**src/rtl/rx_deframer.sv**
```systemverilog
// rx_deframer: rebuilds 2*W-bit I/Q samples from the W-bit receive word stream.
// A frame is four words: I high (frame=1), Q high (frame=1), I low (frame=0), Q low (frame=0).
// A lock FSM (HUNT/SYNC/LOCKED) checks the frame pattern and only complete frames whose
// first word was taken while LOCKED reach i_out/q_out.
module rx_deframer #(
  parameter int W           = 6,
  parameter int LOCK_FRAMES = 4,
  parameter int ERR_W       = 16
) (
  input  logic             clk,
  input  logic             reset_b,
  input  logic             rx_frame,
  input  logic [W-1:0]     rx_d,
  input  logic             clr_err,
  output logic [2*W-1:0]   i_out,
  output logic [2*W-1:0]   q_out,
  output logic             iq_valid,
  output logic             locked,
  output logic             frame_err,
  output logic [ERR_W-1:0] err_cnt
);

  localparam int GW = $clog2(LOCK_FRAMES + 1);

  typedef enum logic [1:0] {
    HUNT,
    SYNC,
    LOCKED
  } state_t;

  state_t        r_state;
  state_t        w_state_nx;
  logic [1:0]    r_phase;
  logic [1:0]    w_phase_nx;
  logic [GW-1:0] r_good_cnt;
  logic [GW-1:0] w_good_nx;
  logic          r_prev_frame;
  logic          r_w0_lk;
  logic          w_w0_lk_nx;
  logic [W-1:0]  r_i_hi;
  logic [W-1:0]  r_q_hi;
  logic [W-1:0]  r_i_lo;

  logic w_start;
  logic w_good;
  logic w_ld_i_hi;
  logic w_ld_q_hi;
  logic w_ld_i_lo;
  logic w_emit;
  logic w_err;

  // A start is a 0->1 frame edge; phases 0,1 expect frame=1, phases 2,3 expect frame=0.
  assign w_start = rx_frame & ~r_prev_frame;
  assign w_good  = (rx_frame == ~r_phase[1]);
  assign locked  = (r_state == LOCKED);

  // Next-state and datapath control for the lock FSM.
  always_comb begin
    w_state_nx = r_state;
    w_phase_nx = r_phase;
    w_good_nx  = r_good_cnt;
    w_w0_lk_nx = r_w0_lk;
    w_ld_i_hi  = 1'b0;
    w_ld_q_hi  = 1'b0;
    w_ld_i_lo  = 1'b0;
    w_emit     = 1'b0;
    w_err      = 1'b0;
    case (r_state)
      HUNT: begin
        w_w0_lk_nx = 1'b0;
        if (w_start) begin
          w_ld_i_hi  = 1'b1;
          w_phase_nx = 2'd1;
          w_good_nx  = '0;
          w_state_nx = SYNC;
        end
      end
      SYNC, LOCKED: begin
        if (!w_good) begin
          // SYNC and LOCKED share the mismatch path; only LOCKED reports it.
          w_err      = (r_state == LOCKED);
          w_w0_lk_nx = 1'b0;
          if (w_start) begin
            w_ld_i_hi  = 1'b1;
            w_phase_nx = 2'd1;
            w_good_nx  = '0;
            w_state_nx = SYNC;
          end else begin
            w_phase_nx = 2'd0;
            w_state_nx = HUNT;
          end
        end else begin
          w_phase_nx = r_phase + 2'd1;
          w_ld_i_hi  = (r_phase == 2'd0);
          w_ld_q_hi  = (r_phase == 2'd1);
          w_ld_i_lo  = (r_phase == 2'd2);
          if (r_state == LOCKED) begin
            if (r_phase == 2'd0) begin
              w_w0_lk_nx = 1'b1;
            end
            if (r_phase == 2'd3) begin
              w_emit     = r_w0_lk;
              w_w0_lk_nx = 1'b0;
            end
          end else if (r_phase == 2'd3) begin
            if (r_good_cnt == GW'(LOCK_FRAMES - 1)) begin
              w_good_nx  = '0;
              w_state_nx = LOCKED;
            end else begin
              w_good_nx = r_good_cnt + GW'(1);
            end
          end
        end
      end
      default: begin
        w_state_nx = HUNT;
        w_phase_nx = 2'd0;
        w_good_nx  = '0;
        w_w0_lk_nx = 1'b0;
      end
    endcase
  end

  // FSM state, word phase, good-frame count and frame-edge history.
  always_ff @(posedge clk or negedge reset_b) begin
    if (!reset_b) begin
      r_state      <= HUNT;
      r_phase      <= 2'd0;
      r_good_cnt   <= '0;
      r_w0_lk      <= 1'b0;
      r_prev_frame <= 1'b1;
    end else begin
      r_state      <= w_state_nx;
      r_phase      <= w_phase_nx;
      r_good_cnt   <= w_good_nx;
      r_w0_lk      <= w_w0_lk_nx;
      r_prev_frame <= rx_frame;
    end
  end

  // Holding registers for the first three words of the frame in progress.
  always_ff @(posedge clk or negedge reset_b) begin
    if (!reset_b) begin
      r_i_hi <= '0;
      r_q_hi <= '0;
      r_i_lo <= '0;
    end else begin
      if (w_ld_i_hi) r_i_hi <= rx_d;
      if (w_ld_q_hi) r_q_hi <= rx_d;
      if (w_ld_i_lo) r_i_lo <= rx_d;
    end
  end

  // Sample outputs: updated only on a complete locked frame, held otherwise.
  always_ff @(posedge clk or negedge reset_b) begin
    if (!reset_b) begin
      i_out    <= '0;
      q_out    <= '0;
      iq_valid <= 1'b0;
    end else begin
      iq_valid <= w_emit;
      if (w_emit) begin
        i_out <= {r_i_hi, r_i_lo};
        q_out <= {r_q_hi, rx_d};
      end
    end
  end

  // Error pulse and saturating error counter; clear wins over a same-cycle increment.
  always_ff @(posedge clk or negedge reset_b) begin
    if (!reset_b) begin
      frame_err <= 1'b0;
      err_cnt   <= '0;
    end else begin
      frame_err <= w_err;
      if (clr_err) begin
        err_cnt <= '0;
      end else if (w_err && (err_cnt != '1)) begin
        err_cnt <= err_cnt + ERR_W'(1);
      end
    end
  end

endmodule

```
**config.mk**
```make
export PLATFORM = asap7
export DESIGN_NAME = rx_deframer
export DESIGN_NICKNAME = d
export VERILOG_FILES = /design/src/rtl/rx_deframer.sv
export SDC_FILE = /design/constraint.sdc
export NUM_CORES = 1
export LEC_CHECK = 0
export BUFFER_PORTS_ARGS = -buffer_cell BUFx2_ASAP7_75t_R
export CAP_MARGIN = 20
export CORE_UTILIZATION = 35
export CORNER = WC
export CTS_BUF_LIST = BUFx16f_ASAP7_75t_R
export DETAILED_ROUTE_END_ITERATION = 10
export PLACE_DENSITY = 0.56
export SYNTH_ARGS = -nofsm -noshare
export SYNTH_HDL_FRONTEND = slang
export SYNTH_SLANG_ARGS = --single-unit
```
**constraint.sdc**
```tcl
# times in ps, capacitances in fF
create_clock -name clk -period 450 [get_ports clk]
set_clock_uncertainty 5 [all_clocks]
set_input_delay 90 -clock clk [delete_from_list [all_inputs] [get_ports clk]]
set_output_delay 90 -clock clk [all_outputs]
set_load 0.5 [all_outputs]
```
After elaboration in Yosys (flattened, before gate mapping)

Cells that the tools add are included.

Input bits: 10
Register bits: 69
Output and inout bits: 43

Reductions and logical operators: 8
Bitwise logic cells: 3
Mux-type cells: 35
$add $sub $neg: 3
Equal/unequal tests: 14

Operators with widths:

| operator                                                               | count |
|---|---|
| 16-bit two-way mux                                                     | 2 |
| 1-bit two-way mux                                                      | 18 |
| 16-bit by 1-bit adder with 16-bit output (second input constant)       | 1 |
| 16-bit != test (second input constant)                                 | 1 |
| 3-bit two-way mux                                                      | 5 |
| 2-bit two-way mux                                                      | 6 |
| 3-bit != test (second input constant)                                  | 4 |
| 2-bit one-hot mux with 2 select lines                                  | 2 |
| 2-bit equality test (second input constant)                            | 3 |
| 3-bit one-hot mux with 2 select lines                                  | 1 |
| 2-bit by 1-bit equality test with 1-bit output (second input constant) | 2 |
| 2-bit logical NOT                                                      | 2 |
| 4-bit != test (second input constant)                                  | 1 |
| 2-bit AND reduction                                                    | 2 |
| 4-bit AND reduction                                                    | 1 |
| 3-bit by 1-bit adder with 3-bit output (second input constant)         | 1 |
| 3-bit by 2-bit equality test with 1-bit output (second input constant) | 1 |
| 2-bit by 1-bit adder with 2-bit output (second input constant)         | 1 |
| 2-bit != test (second input constant)                                  | 1 |
| 1-bit NOT                                                              | 2 |
| 1-bit one-hot mux with 2 select lines                                  | 1 |
| 2-bit nonzero test                                                     | 1 |
| 2-bit OR reduction                                                     | 1 |
| 1-bit bitwise AND                                                      | 1 |
| 2 further kinds                                                        | 2 |

Depth between registers and ports, before layout

Gate-level depths: netlist of run 1.

Depth after elaboration: 7
Depth in mapped cells: 8
Gate-level depth less buffers: 6

Worst setup path before layout of run 1

OpenSTA, ideal clock, no wires.

Kind: register to register
Start: reg err_cnt[10]
End: reg err_cnt[2]
Clock period less this slack: 441.4 ps
Path slack: 8.6 ps
Stages on the path, launching flop included: 7
Data arrival time: 425.8 ps
Cell sequence: DFFASRHQNx1 -> OR5x1 -> OR4x1 -> AND3x2 -> AO21x1 -> OA211x2 -> BUFx6f

Cells in the longest elaborated chain, start to end: 3

Ends and longest elaborated chain:

| item                         | RTL line | source |
|---|---|---|
| from (decl)                  | 20       | `output logic [ERR_W-1:0] err_cnt` |
| from (signal assigned)       | 179      | `err_cnt <= err_cnt + ERR_W'(1);` |
| 16-bit != test               | 178      | `end else if (w_err && (err_cnt != '1)) begin` |
| 1-bit logical AND            | 178      |  |
| 2-bit nonzero test (no line) | -        |  |

Every way passes these cells.
A chain may end at the register's enable or synchronous reset.

Worst setup path after layout of run 1

Start: reg err_cnt[3]
End: reg err_cnt[8]

Cells in the longest elaborated chain, start to end: 3

Ends and longest elaborated chain:

| item                                                                       | RTL line |
|---|---|
| 16-bit by 1-bit adder with 16-bit output or 16-bit != test (tied branches) | 179, 178 |
| 16-bit two-way mux or 1-bit logical AND (tied branches)                    | 178 |
| 16-bit two-way mux or 2-bit nonzero test (tied branches)                   | - |

Parallel ways exist; a longest one is shown, timed or not. The select of a mux whose other input is x is not followed.

==> flow_results.org, run 1 <==
** CTS
- Root buf cell :: BUFx16f
- Number of sinks handled by clock tree synthesis :: 69
- Post CTS Setup Buffer Count :: 0
- Number of buffers inserted for hold repair after clock tree synthesis :: 0
- Clock-pin slew was measured on the worst setup and hold paths at 14 ps.
- Clock buffer depth :: 2
- TritonCTS built the clock tree.
- CTS built an H-tree with a depth of 3.
- TritonCTS Buffers :: 9
- Later-pin clock latency in the skew report :: 64 ps
- Number of gates given a new drive strength after cts :: 0

** Setup path
- In this design, the stage delay of the slowest critical-path cell is 102 ps.
- Data required time at the worst endpoint :: 475 ps
- CP Buf/Inv Count :: 0
- The setup check on the worst reg-to-reg path leaves a slack of 7 ps.
- STA classifies the critical path startpoint as a register.
- Of all nets on the critical path, the largest fanout is 5.
- Critical path's slowest cell :: OR5x2
- The kind of cell with the highest combined delay along the critical path is simple AND/OR/NAND/NOR gates.
- Critical path capture point type :: register
- CP arrival :: 468 ps
- Sequence of cells on the critical path :: OR5x2 > OR5x1 > OR3x1 > NAND2x1 > AND3x1
- The critical path is of the reg -> reg type.

** Layout
- Layout net count :: 492
- Compared with the post-synthesis result, the final layout area differs by 25.8%.
- Final Core Density :: 45.6%
- The number of antenna diodes in the final layout is 0.
- With fillers left out, the area of the finished cells amounts to 62.8 um^2.
- Layout cell share with drive strength beyond 1 :: 32.0%
- Count of filler cells inserted in the layout :: 718

** Detailed routing
- Overall via count from detail_route :: 3429
- Total routed wirelength :: 938 um
- Wire length per cell :: 1.64 um
- Avg Vias per Cell :: 6.01
- Iteration-0 DRC count of the detailed router :: 75
- DRC violations left :: 0
- DR pass1 iterations :: 2
- The count of nets left with antenna violations once routing finished came out at 0.

** Global route
- Global-route usage over all layers :: 6.22%
- Wire length of the first global-routing pass :: 1530 um
- Vias in the first global route :: 3194
- Global route overflow :: 0
- Entering global routing, the biggest net connects 32 pins.

** Timing
- The hold violation count in the final report came to 0.
- The max-slew violation total from the final report was 0.
- Peak Freq :: 2260 MHz
- Post-route setup TNS :: 0 ps
- The worst path in the final design needs a cycle of 443 ps, including I/O delays and setup.
- Slew margin rel. :: 52.7%
- Setup repair after global routing left no endpoint under its margin.
- Crit share post-route :: 98.5%
- On the final layout, the worst hold slack is 34.1 ps.
- For the pin with the worst max-slew slack, the measured transition is 151 ps.
- Final setup violating endpoints :: 0

** Floorplan
- After floorplanning, the core was divided into 43 placement rows.
- The core region is 138 um^2.
- Floorplan die area :: 195 um^2
- Height of the die :: 13.9 um
- The die is 13.9 um wide.
- I/O Pins :: 53
- Starting density of the core :: 36.2%

** Synthesis
- Post-synth ARST share :: 100%
- Sequential cells were found to cover 52.3% of the synthesized design area.
- Dominant synthesized flop cell :: DFFASRHQNx1
- In the post-synthesis netlist, the biggest area contributors are DFFASRHQNx1 (52%), OA21x2 (5.9%), NAND2x1 (5.8%), INVx1 (5.0%), AO21x1 (4.7%).
- The synthesized netlist occupies a cell area of 50.0 um^2.
- Of all cell types, the one taking the most synthesized area is DFFASRHQNx1.
- Synthesis inferred 69 register bits.
- Average footprint of a synthesized cell :: 0.144 um^2
- Unique masters post-synth :: 35
- Number of cells produced by synthesis :: 346
- The share of synthesized area in the top cell type comes to 52.3%.
- For this run, the number of Yosys warnings is 1.

** Power and ir drop
- Peak VDD IR :: 0.00240 V
- In this run the static leakage power is 0.624 uW.
- Power spread over the standard cell area amounts to 8630 nW/um^2.

** Place
- Total cell area at the placement stage :: 59.7 um^2
- The HPWL after detailed placement is 694 um.
- At the end of routability-driven placement, the weighted congestion stood at 0.532.
- IO Port Bufs :: 52

** Flow run
- Max cap viols :: 0

** Status
- The flow ran to the end, and the final reports show no timing, DRC or antenna violations.

** Hold path
- Hold/Removal Path Class :: in -> reg
==> cells in the mapped netlist, drive strengths merged, types with 13 or more instances <==
cell and instances:
NOR2 19, NAND2 33, AND3 14, AND2 13, OA21 29, AO21 27
DFFASRHQN 69, BUF 21, OR3 13, INV 59
==> per-layer routing <==
| metal | up-vias | routed length [um] | part of all wire, % | global-route usage, % |
|---|---|---|---|---|
| M1 | 1317 | - | - | - |
| M5 | 0 | 34 | 3.6 | 2.75 |
| M6 | 0 | 0 | 0 | 0 |
| M7 | - | 0 | 0 | 0 |
| M4 | 39 | 64 | 6.8 | 2.06 |
| M2 | 1930 | 397 | 42 | 14.5 |
| M3 | 143 | 441 | 47 | 11.5 |
==> flip-flops by register name, indices dropped and copies added, names as in the netlist <==
signal        count
frame_err         1
r_w0_lk           1
r_phase           2
r_i_lo            6
r_i_hi            6
r_state           2
i_out            12
r_good_cnt        3
err_cnt          16
iq_valid          1
r_prev_frame      1
q_out            12
r_q_hi            6
==> worst register-to-register path: cells and delay by family (launching register included) <==
family        cells  stage delay, ps
simple gates      5             310
flops             1              94
==> stage by stage <==
stage | setup WS [ps] | power (uW) | std cells
floorplan | 8.62 | 342 | 414
finish | 6.82 | 542 | 571
global placement | 17.6 | 377 | 557
CTS | 8.29 | 546 | 571
global route | 1.07 | 564 | 571
detailed placement | 13.6 | 377 | 557
==> cell type report <==
type | instances | area, um^2 | area share, %
sequential | 69 | 26.2 | 41.6
multi-input combinational | 196 | 19.4 | 30.9
timing repair buffer | 78 | 5.96 | 9.49
tie | 69 | 3.02 | 4.80
clock buffer | 9 | 2.89 | 4.59
inverter | 59 | 2.64 | 4.20
tap | 86 | 2.51 | 3.99
clock inverter | 5 | 0.277 | 0.441
==> cell usage in the layout, fill, tap and decap left out, types with 2 or more instances in the layout <==
master,n
AOI211x1,2
BUFx6f,2
AO32x1,5
XNOR2x2,3
AND3x1,12
OR4x1,5
TIEHIx1,69
INVx1,58
NOR2x1,19
AOI21x1,5
OA211x2,5
BUFx2,69
AND2x2,13
NAND2x1,33
INVx2,5
XOR2x2,2
OA21x2,29
AND3x2,2
OR2x2,5
MAJx2,2
BUFx3,6
XNOR2x1,2
OR5x1,4
OR3x1,13
BUFx16f,9
AO21x1,27
DFFASRHQNx1,69
==> kinds of logic (layout without fill, tap and decap cells) <==
kind of cell / after synthesis / count (layout) / synth area share, %
XOR/XNOR: 7 / 7 / 2.31
adder cells (fa/ha/maj): 2 / 2 / 0.525
AO/OA/AOI/OAI: 77 / 77 / 16.0
other: 1 / 69 / 0.0875
AND/OR/NAND/NOR: 110 / 110 / 20.0
flip-flops: 69 / 69 / 52.3
buffers and inverters: 80 / 151 / 8.75
==> path summary, 6_finish.rpt <==
path	start	end	cells after the start
worst max-delay path	err_cnt[3]$_DFFE_PN0P_	err_cnt[8]$_DFFE_PN0P_	5
worst min-delay path	rx_frame	r_prev_frame$_DFF_PN1_	1
worst max register to register	err_cnt[3]$_DFFE_PN0P_	err_cnt[8]$_DFFE_PN0P_	5
worst min register to register	r_good_cnt[2]$_DFFE_PN0P_	r_good_cnt[2]$_DFFE_PN0P_	1
max in group asynchronous	reset_b	r_state[0]$_DFFE_PN0P_	2
min in group asynchronous	reset_b	i_out[3]$_DFFE_PN0P_	1
==> power breakdown <==
group          internal, uW  switching (uW)  leakage (uW)
sequential              173            26.6         0.155
clock                   109            58.3        0.0668
combinational          90.7            84.6         0.402
(Power assumes the default switching activity.)
==> inputs of run 2 (changes only) <==
Settings changed: BUFFER_PORTS_ARGS -buffer_cell BUFx2_ASAP7_75t_R to default, DONT_BUFFER_PORTS from default to 1, PLACE_DENSITY 0.56 to 0.52.
==> run 2 against run 1 <==
Effect of this change: non-clock buffer count fell by 54; global-route usage down 0.19 points; flip-flop and latch count unchanged; total power decreased by 2.4%; utilization decreased by 2.8 points; combinational power shrank 8%; cell area shrank 6.2%; setup slack better by 3.9 ps; sequential share of layout area rose by 2.8 points; sequential power is essentially flat; die area unchanged; cell count is 9.3% lower.
==> flow_results.org, run 2 (same netlist as run 1, synthesis figures left out) <==
** Layout
- Area added between synthesis and finish :: 17.9% (was 25.8%)
- Commonest non-fill, non-tap cells in the layout :: DFFASRHQNx1 (69), TIEHIx1 (69), INVx1 (60), NAND2x1 (33), OA21x2 (29) (was DFFASRHQNx1 (69), TIEHIx1 (69), BUFx2 (69), INVx1 (58), NAND2x1 (33))
- The ratio of cells with drive above 1 in the final layout was 23.1% (was 32.0%).
- Largest registers ranked by flip-flop count: err_cnt: 16 flops, i_out: 12 flops, q_out: 12 flops (unchanged).
- The sequential cell area was 26.2 um^2 (unchanged).
- Count of antenna diodes in the layout :: 0 (unchanged)
- Register with the most flip-flops :: err_cnt (unchanged)
- Final Core Density :: 42.7% (was 45.6%)
- The net total in the final layout was 438 (was 492).
- The area used by multi-input combinational logic was 19.4 um^2 (unchanged).
- Max FFs per register :: 16 (unchanged)
- The count of filler cells inserted in the layout is 689 (was 718).

** Setup path
- The kind of cell adding the most delay to the critical path is simple AND/OR/NAND/NOR gates (unchanged).
- FF-to-FF setup slack :: 11 ps (was 7 ps)
- The launching instance or port of the critical path was err_cnt[4]$_DFFE_PN0P_ (was err_cnt[3]$_DFFE_PN0P_).
- The cell depth of the worst flop-to-flop path came to 5 (unchanged).
- Critical path capture point type :: register (unchanged)
- Category of the worst setup path launch point :: register (unchanged)
- The slowest cell on the critical path was OR5x2 (unchanged).
- Sequence of cells on the critical path: OR5x2 > OR5x1 > OR3x1 > NAND2x1 > AND3x1 (unchanged).
- The maximum fanout along the worst path came to 5 (unchanged).
- Critical path class :: reg -> reg (unchanged)
- Worst R2R End :: err_cnt[8]$_DFFE_PN0P_ (unchanged)
- Capture point of the critical path :: err_cnt[8]$_DFFE_PN0P_ (unchanged)
- Depth of the critical timing path with buffers and inverters included :: 5 (unchanged)
- The arrival time at the worst endpoint is 464 ps (was 468 ps).
- Worst flop-to-flop path startpoint :: err_cnt[4]$_DFFE_PN0P_ (was err_cnt[3]$_DFFE_PN0P_)
- The required time of the critical path is 475 ps (about the same).
- The number of buffer and inverter stages on the critical path came to 0 (unchanged).
- Largest incremental delay on the critical path :: 102 ps (about the same)

** Detailed routing
- The post-route antenna net violation count came to 0 (unchanged).
- DR pass1 iterations :: 2 (unchanged)
- The via-per-instance ratio is 6.19 (was 6.01).
- DRC violations left :: 0 (unchanged)
- The via total after detailed routing is 3208 (was 3429).
- Total routed wirelength :: 928 um (was 938 um)
- Iteration-0 DRC count of the detailed router :: 92 (was 75)
- The per-cell routed wire length came to 1.79 um (was 1.64 um).

** Hold path
- The worst hold path startpoint was clr_err (was rx_frame).
- The worst hold-check path type is in -> reg (unchanged).

** CTS
- The number of buffers created by CTS was 9 (unchanged).
- The hold buffer count at cts is 2 (was 0).
- The maximum buffer depth of the clock tree came to 2 (unchanged).
- Later-pin clock latency in the skew report :: 65 ps (was 64 ps)
- The CTS sink count was 69 (unchanged).
- Post CTS Setup Buffer Count :: 0 (unchanged)
- The clock root buffer master is BUFx16f (unchanged).
- CTS tree :: done (unchanged)
- The deepest level of the CTS H-tree came to 3 (unchanged).
- The clock transition at the registers of the reported paths was 14 ps (about the same).

** Floorplan
- The height of the chip came to 13.9 um (unchanged).
- The chip width came to 13.9 um (unchanged).
- Starting density of the core :: 36.2% (unchanged)
- The count of pins on the block boundary is 53 (unchanged).
- Floorplan die area :: 195 um^2 (unchanged)
- The total core area is 138 um^2 (unchanged).
- The number of standard-cell rows in the floorplan is 43 (unchanged).

** Timing
- Post-route setup TNS :: 0 ps (unchanged)
- Slew @ Worst Pin :: 173 ps (was 151 ps)
- Final Hold Vio Count :: 0 (unchanged)
- Worst hold-check slack :: 6.91 ps (was 34.1 ps)
- Setup slack after layout :: 10.7 ps (was 6.82 ps)
- Final setup violating endpoints :: 0 (unchanged)
- Time the final worst path needs with I/O delays and setup :: 439 ps (was 443 ps)
- Slew margin rel. :: 46.0% (was 52.7%)
- Setup repair after global routing missed its margin: no (unchanged).
- The fmax came to 2280 MHz (was 2260 MHz).
- Crit share post-route :: 97.6% (was 98.5%)
- The max-slew violation total from the final report came to 0 (unchanged).

** Place
- Final estimated routing congestion in global placement :: 0.525 (was 0.532)
- The count of input and output buffers is 0 (was 52).
- Setup slack after placement :: 15.3 ps (was 13.6 ps)
- The HPWL reported at the end of detailed placement was 664 um (was 694 um).

** Global route
- The largest net degree at the start of global routing came to 70 (was 32).
- Vias in the first global route :: 2796 (was 3194)
- Global route overflow :: 0 (unchanged)
- The wire length of the first global-routing pass is 1450 um (was 1530 um).
- The aggregate global-route resource usage is 6.03% (was 6.22%).

** Flow run
- Max cap viols :: 0 (unchanged)

** Power and ir drop
- Peak VDD IR :: 0.00258 V (was 0.00240 V)
- PD cells :: 8990 nW/um^2 (was 8630 nW/um^2)
- Standby leakage power :: 0.543 uW (was 0.624 uW)

** Status
- Outcome :: completed (unchanged)
[run 2: changes by cell type in the layout (fill, tap and decap cells not counted), sizes merged]
cell,delta
INV,+1
BUF,-54
[run 2: metrics by stage]
| step | power, uW | std cells | area (um^2) |
|---|---|---|---|
| 5_1_grt | 550 | 518 | 58.9 |
| 4_1_cts | 534 | 518 | 58.9 |
| 3_3_place_gp | 360 | 501 | 55.5 |
| 6_report | 530 | 518 | 58.9 |
| 3_5_place_dp | 361 | 501 | 55.5 |
| 2_1_floorplan | 342 | 414 | 52.9 |
[run 2: worst min-delay path by stage]
stage                                    endpoint  cells after the start
after floorplan            r_prev_frame$_DFF_PN1_                      0
after global placement     r_prev_frame$_DFF_PN1_                      0
after detailed placement   r_prev_frame$_DFF_PN1_                      0
after CTS                 err_cnt[15]$_DFFE_PN0P_                      1
after global routing      err_cnt[15]$_DFFE_PN0P_                      1
final                     err_cnt[15]$_DFFE_PN0P_                      1
[run 2: metal layers]
metal  GRT usage (%)  up-vias  wire, um
M1                 -     1209         -
M2              13.9     1793       371
M3              10.8      168       421
M4              2.86       38        94
M5              2.39        0        41
M6                 0        0         0
M7                 0        -         0
[run 2: power by group]
part	internal, uW	switching, uW	total, uW	leakage [uW]
clock	109	58.7	168	0.0672
combinational	81.4	80.6	162	0.321
sequential	173	26.4	199	0.155
total	363	166	530	0.543
[run 2: final cells by class]
| type | count | share of cell area (%) |
|---|---|---|
| flip-flops and latches | 69 | 44.4 |
| multi-input cells | 196 | 32.9 |
| tie cells | 69 | 5.12 |
| clock buffers | 9 | 4.90 |
| inverters | 59 | 4.48 |
| well taps | 86 | 4.26 |
| repair buffers | 24 | 3.41 |
| clock inverters | 6 | 0.544 |
[run 2: worst register-to-register path: stages, from the launching register on]
cell	delay (ps)
DFFASRHQNx1	90
OR5x2	102
OR5x1	94
OR3x1	58
NAND2x1	20
AND3x1	37
==> inputs of run 3 (changes only) <==
Settings changed: ABC_AREA from default to 1.
==> run 3 against run 2 <==
Effect of this change: non-clock buffer count is 6 lower; global-route usage hardly changed; sequential power is 5% higher; sequential share of layout area is 4.4 points lower; cell count is 12% higher; clock power is 6% higher; largest power group unchanged; critical path type unchanged; setup slack better by 1.4 ps; register-to-register slack hardly changed; cell area is 11% higher; clock-buffer cell count stayed put.
==> flow_results.org, run 3 <==
** Setup path
- The critical path class is reg -> reg (unchanged).
- Critical path's slowest cell :: DFFASRHQNx1 (was OR5x2)
- The element type at the critical path start is a register (unchanged).
- Largest incremental delay on the critical path :: 122 ps (was 102 ps)
- The required time of the critical path was 474 ps (was 475 ps).
- The arrival time at the worst endpoint was 462 ps (was 464 ps).
- The type of element capturing the critical path was a register (unchanged).
- The maximum fanout along the worst path was 10 (was 5).
- Sequence of cells on the critical path: XOR2x2 > NAND2x1 > OR3x1 > BUFx3 > AOI21x1 (was OR5x2 > OR5x1 > OR3x1 > NAND2x1 > AND3x1).
- Critical path's top delay family :: flip-flops (was simple AND/OR/NAND/NOR gates)
- Worst Setup SP :: r_state[0]$_DFFE_PN0P_ (was err_cnt[4]$_DFFE_PN0P_)
- The worst reg2reg path startpoint was r_state[0]$_DFFE_PN0P_ (was err_cnt[4]$_DFFE_PN0P_).
- The number of buffer and inverter stages on the critical path came to 1 (was 0).

** Detailed routing
- Overall via count from detail_route :: 3434 (was 3208)
- Iteration-0 DRC count of the detailed router :: 87 (was 92)
- The number of optimization iterations in the first detailed-route pass came to 2 (unchanged).
- Total routed wirelength :: 1010 um (was 928 um)
- The final routed DRC violation total is 0 (unchanged).
- Avg Vias per Cell :: 5.92 (was 6.19)
- Wire length per cell :: 1.74 um (was 1.79 um)
- The post-route antenna net violation count was 0 (unchanged).

** Layout
- Layout cell share with drive strength beyond 1 :: 16.6% (was 23.1%)
- Register with the most flip-flops :: err_cnt (unchanged)
- Largest registers ranked by flip-flop count :: err_cnt: 16 flops, i_out: 12 flops, q_out: 12 flops (unchanged)
- Commonest non-fill, non-tap cells in the layout :: DFFASRHQNx1 (69), TIEHIx1 (69), INVx1 (66), NOR2x1 (56), NAND2x1 (56) (was DFFASRHQNx1 (69), TIEHIx1 (69), INVx1 (60), NAND2x1 (33), OA21x2 (29))
- Final Core Density :: 41.5% (was 42.7%)
- Final instance area :: 65.4 um^2 (was 58.9 um^2)
- The area used by multi-input combinational logic came to 25.5 um^2 (was 19.4 um^2).
- The sequential cell area is 26.2 um^2 (unchanged).
- The count of filler cells inserted in the layout is 794 (was 689).
- Area added between synthesis and finish :: 15.4% (was 17.9%)
- The number of diodes added for antenna fixing came to 0 (unchanged).
- Layout net count :: 494 (was 438)
- The number of flip-flops in the largest register was 16 (unchanged).

** Timing
- The final number of setup-violating endpoints is 0 (unchanged).
- The setup TNS came to 0 ps (unchanged).
- Peak Freq :: 2280 MHz (about the same)
- Setup repair after global routing missed its margin :: no (unchanged)
- Time the final worst path needs with I/O delays and setup :: 438 ps (was 439 ps)
- The worst relative slew slack came to 47.8% (was 46.0%).
- The hold violation count in the final report was 0 (unchanged).
- Final slew viol count :: 0 (unchanged)
- Crit share post-route :: 97.3% (was 97.6%)
- Slew @ Worst Pin :: 167 ps (was 173 ps)

** Synthesis
- Number of cells produced by synthesis :: 402 (was 346)
- The largest area contributor in the netlist is DFFASRHQNx1 (unchanged).
- Average footprint of a synthesized cell :: 0.141 um^2 (was 0.144 um^2)
- Total of warnings raised by yosys :: 1 (unchanged)
- The portion of the post-synthesis area used by sequential elements is 46.1% (was 52.3%).
- Unique masters post-synth :: 33 (was 35)
- The share of the synthesized area in the top cell type came to 46.1% (was 52.3%).
- The share of flip-flops with an asynchronous set or reset after synthesis was 100% (unchanged).
- FF+latch count, synth :: 69 (unchanged)
- Ranking of synthesized cells by area :: DFFASRHQNx1 (46%), NAND2x1 (8.6%), NOR2x1 (8.6%), INVx1 (5.1%), OAI21x1 (4.9%) (was DFFASRHQNx1 (52%), OA21x2 (5.9%), NAND2x1 (5.8%), INVx1 (5.0%), AO21x1 (4.7%))
- Dominant synthesized flop cell :: DFFASRHQNx1 (unchanged)
- The post-synth design cell area is 56.7 um^2 (was 50.0 um^2).
- Most frequent cell after synthesis :: DFFASRHQNx1 (unchanged)
- Most instantiated cells after synthesis :: DFFASRHQNx1 (69), INVx1 (66), NAND2x1 (56), NOR2x1 (56) (was DFFASRHQNx1 (69), INVx1 (57), NAND2x1 (33))

** Floorplan
- The initial standard-cell utilization of the core is 36.0% (was 36.2%).
- The height of the chip came to 14.7 um (was 13.9 um).
- The chip width is 14.7 um (was 13.9 um).
- The total core area was 158 um^2 (was 138 um^2).
- Floorplan die area :: 217 um^2 (was 195 um^2)
- The number of standard-cell rows in the floorplan was 46 (was 43).
- The count of pins on the block boundary came to 53 (unchanged).

** CTS
- TritonCTS Buffers :: 9 (unchanged)
- The clock transition at the registers of the reported paths came to 15 ps (was 14 ps).
- H-tree Lvls :: 3 (unchanged)
- CTS tree :: done (unchanged)
- The clock root buffer master is BUFx16f (unchanged).
- Clock buffer depth :: 2 (unchanged)
- The CTS sink count is 69 (unchanged).
- The clock latency at the later pin of the worst-skew pair came to 66 ps (was 65 ps).
- Post CTS Setup Buffer Count :: 0 (unchanged)
- The hold buffer count at cts is 2 (unchanged).

** Place
- The count of input and output buffers is 0 (unchanged).
- Sum of net half-perimeters after detailed placement :: 737 um (was 664 um)
- The final weighted congestion in routability-driven placement was 0.538 (was 0.525).
- Total cell area at the placement stage :: 61.8 um^2 (was 55.5 um^2)

** Hold path
- The worst hold path startpoint is clr_err (unchanged).
- Hold/Removal Path Class :: in -> reg (unchanged)

** Global route
- The wire length of the first global-routing pass was 1610 um (was 1450 um).
- Vias in the first global route :: 3173 (was 2796)
- The largest net degree at the start of global routing came to 70 (unchanged).
- The aggregate global-route resource usage is 6.00% (was 6.03%).
- Global route overflow :: 0 (unchanged)

** Power and ir drop
- PD cells :: 8910 nW/um^2 (was 8990 nW/um^2)
- The leakage power of the design is 0.619 uW (was 0.543 uW).
- Peak VDD IR :: 0.00229 V (was 0.00258 V)

** Status
- Outcome: completed (unchanged).

** Flow run
- Max cap viols :: 0 (unchanged)
[run 3: cell count changes in the layout (fill, tap and decap cells not counted), moves of 8 or more]
cell,before,now
NAND2x1,33,56
OR3x1,13,5
OA21x2,29,12
AOI21x1,5,21
OAI21x1,1,24
NOR2x1,19,56
[run 3: power by group]
| part | leakage [uW] | switching, uW | internal, uW |
|---|---|---|---|
| clock network | 0.0714 | 66.0 | 112 |
| logic | 0.390 | 111 | 85.8 |
| registers | 0.157 | 29.5 | 179 |
| total | 0.619 | 206 | 376 |
[run 3: path summary, 6_finish.rpt]
check / slack [ps] / depth (start not counted) / to
min in group asynchronous: 41 / 1 / q_out[11]$_DFFE_PN0P_
hold reg to reg: 81 / 1 / r_good_cnt[2]$_DFFE_PN0P_
setup reg to reg: 12 / 5 / r_i_lo[5]$_DFFE_PN0P_
max in group asynchronous: 309 / 1 / r_prev_frame$_DFF_PN1_
hold / removal: 8 / 1 / err_cnt[6]$_DFFE_PN0P_
setup / recovery: 12 / 5 / r_i_lo[5]$_DFFE_PN0P_
[run 3: logic make-up after synthesis]
kind of cell | synth area share [%]
and+or+nand+nor | 25.8
AOI/OAI and AO/OA | 16.6
buffers and inverters | 8.84
DFF | 46.1
xor gates and xnor gates | 2.57
other | 0.0771
[run 3: layer usage]
layer / wire length [um] / track usage [%] / vias up
M1: - / - / 1327
M2: 435 / 13.8 / 1953
M3: 466 / 11.3 / 104
M4: 50 / 1.70 / 50
M5: 54 / 2.82 / 0
M6: 0 / 0 / 0
M7: 0 / 0 / -
[run 3: final cells by class]
| type | instances | share of cell area [%] |
|---|---|---|
| Clock inverter | 6 | 0.758 |
| Inverter | 69 | 4.75 |
| Tap cell | 92 | 4.10 |
| Clock buffer | 9 | 4.41 |
| Tie cell | 69 | 4.61 |
| Sequential cell | 69 | 40.0 |
| Multi-Input combinational cell | 248 | 39.0 |
| Timing Repair Buffer | 18 | 2.43 |
[run 3: per-stage QoR]
stage	setup slack (ps)	std cells	power, uW	hold WS [ps]
2_1_floorplan	45.2	470	389	42.2
3_3_place_gp	24.2	563	404	58.4
3_5_place_dp	15.5	563	405	60.1
4_1_cts	11.6	580	588	3.90
5_1_grt	0.442	580	606	4.68
6_report	12.2	580	583	7.85
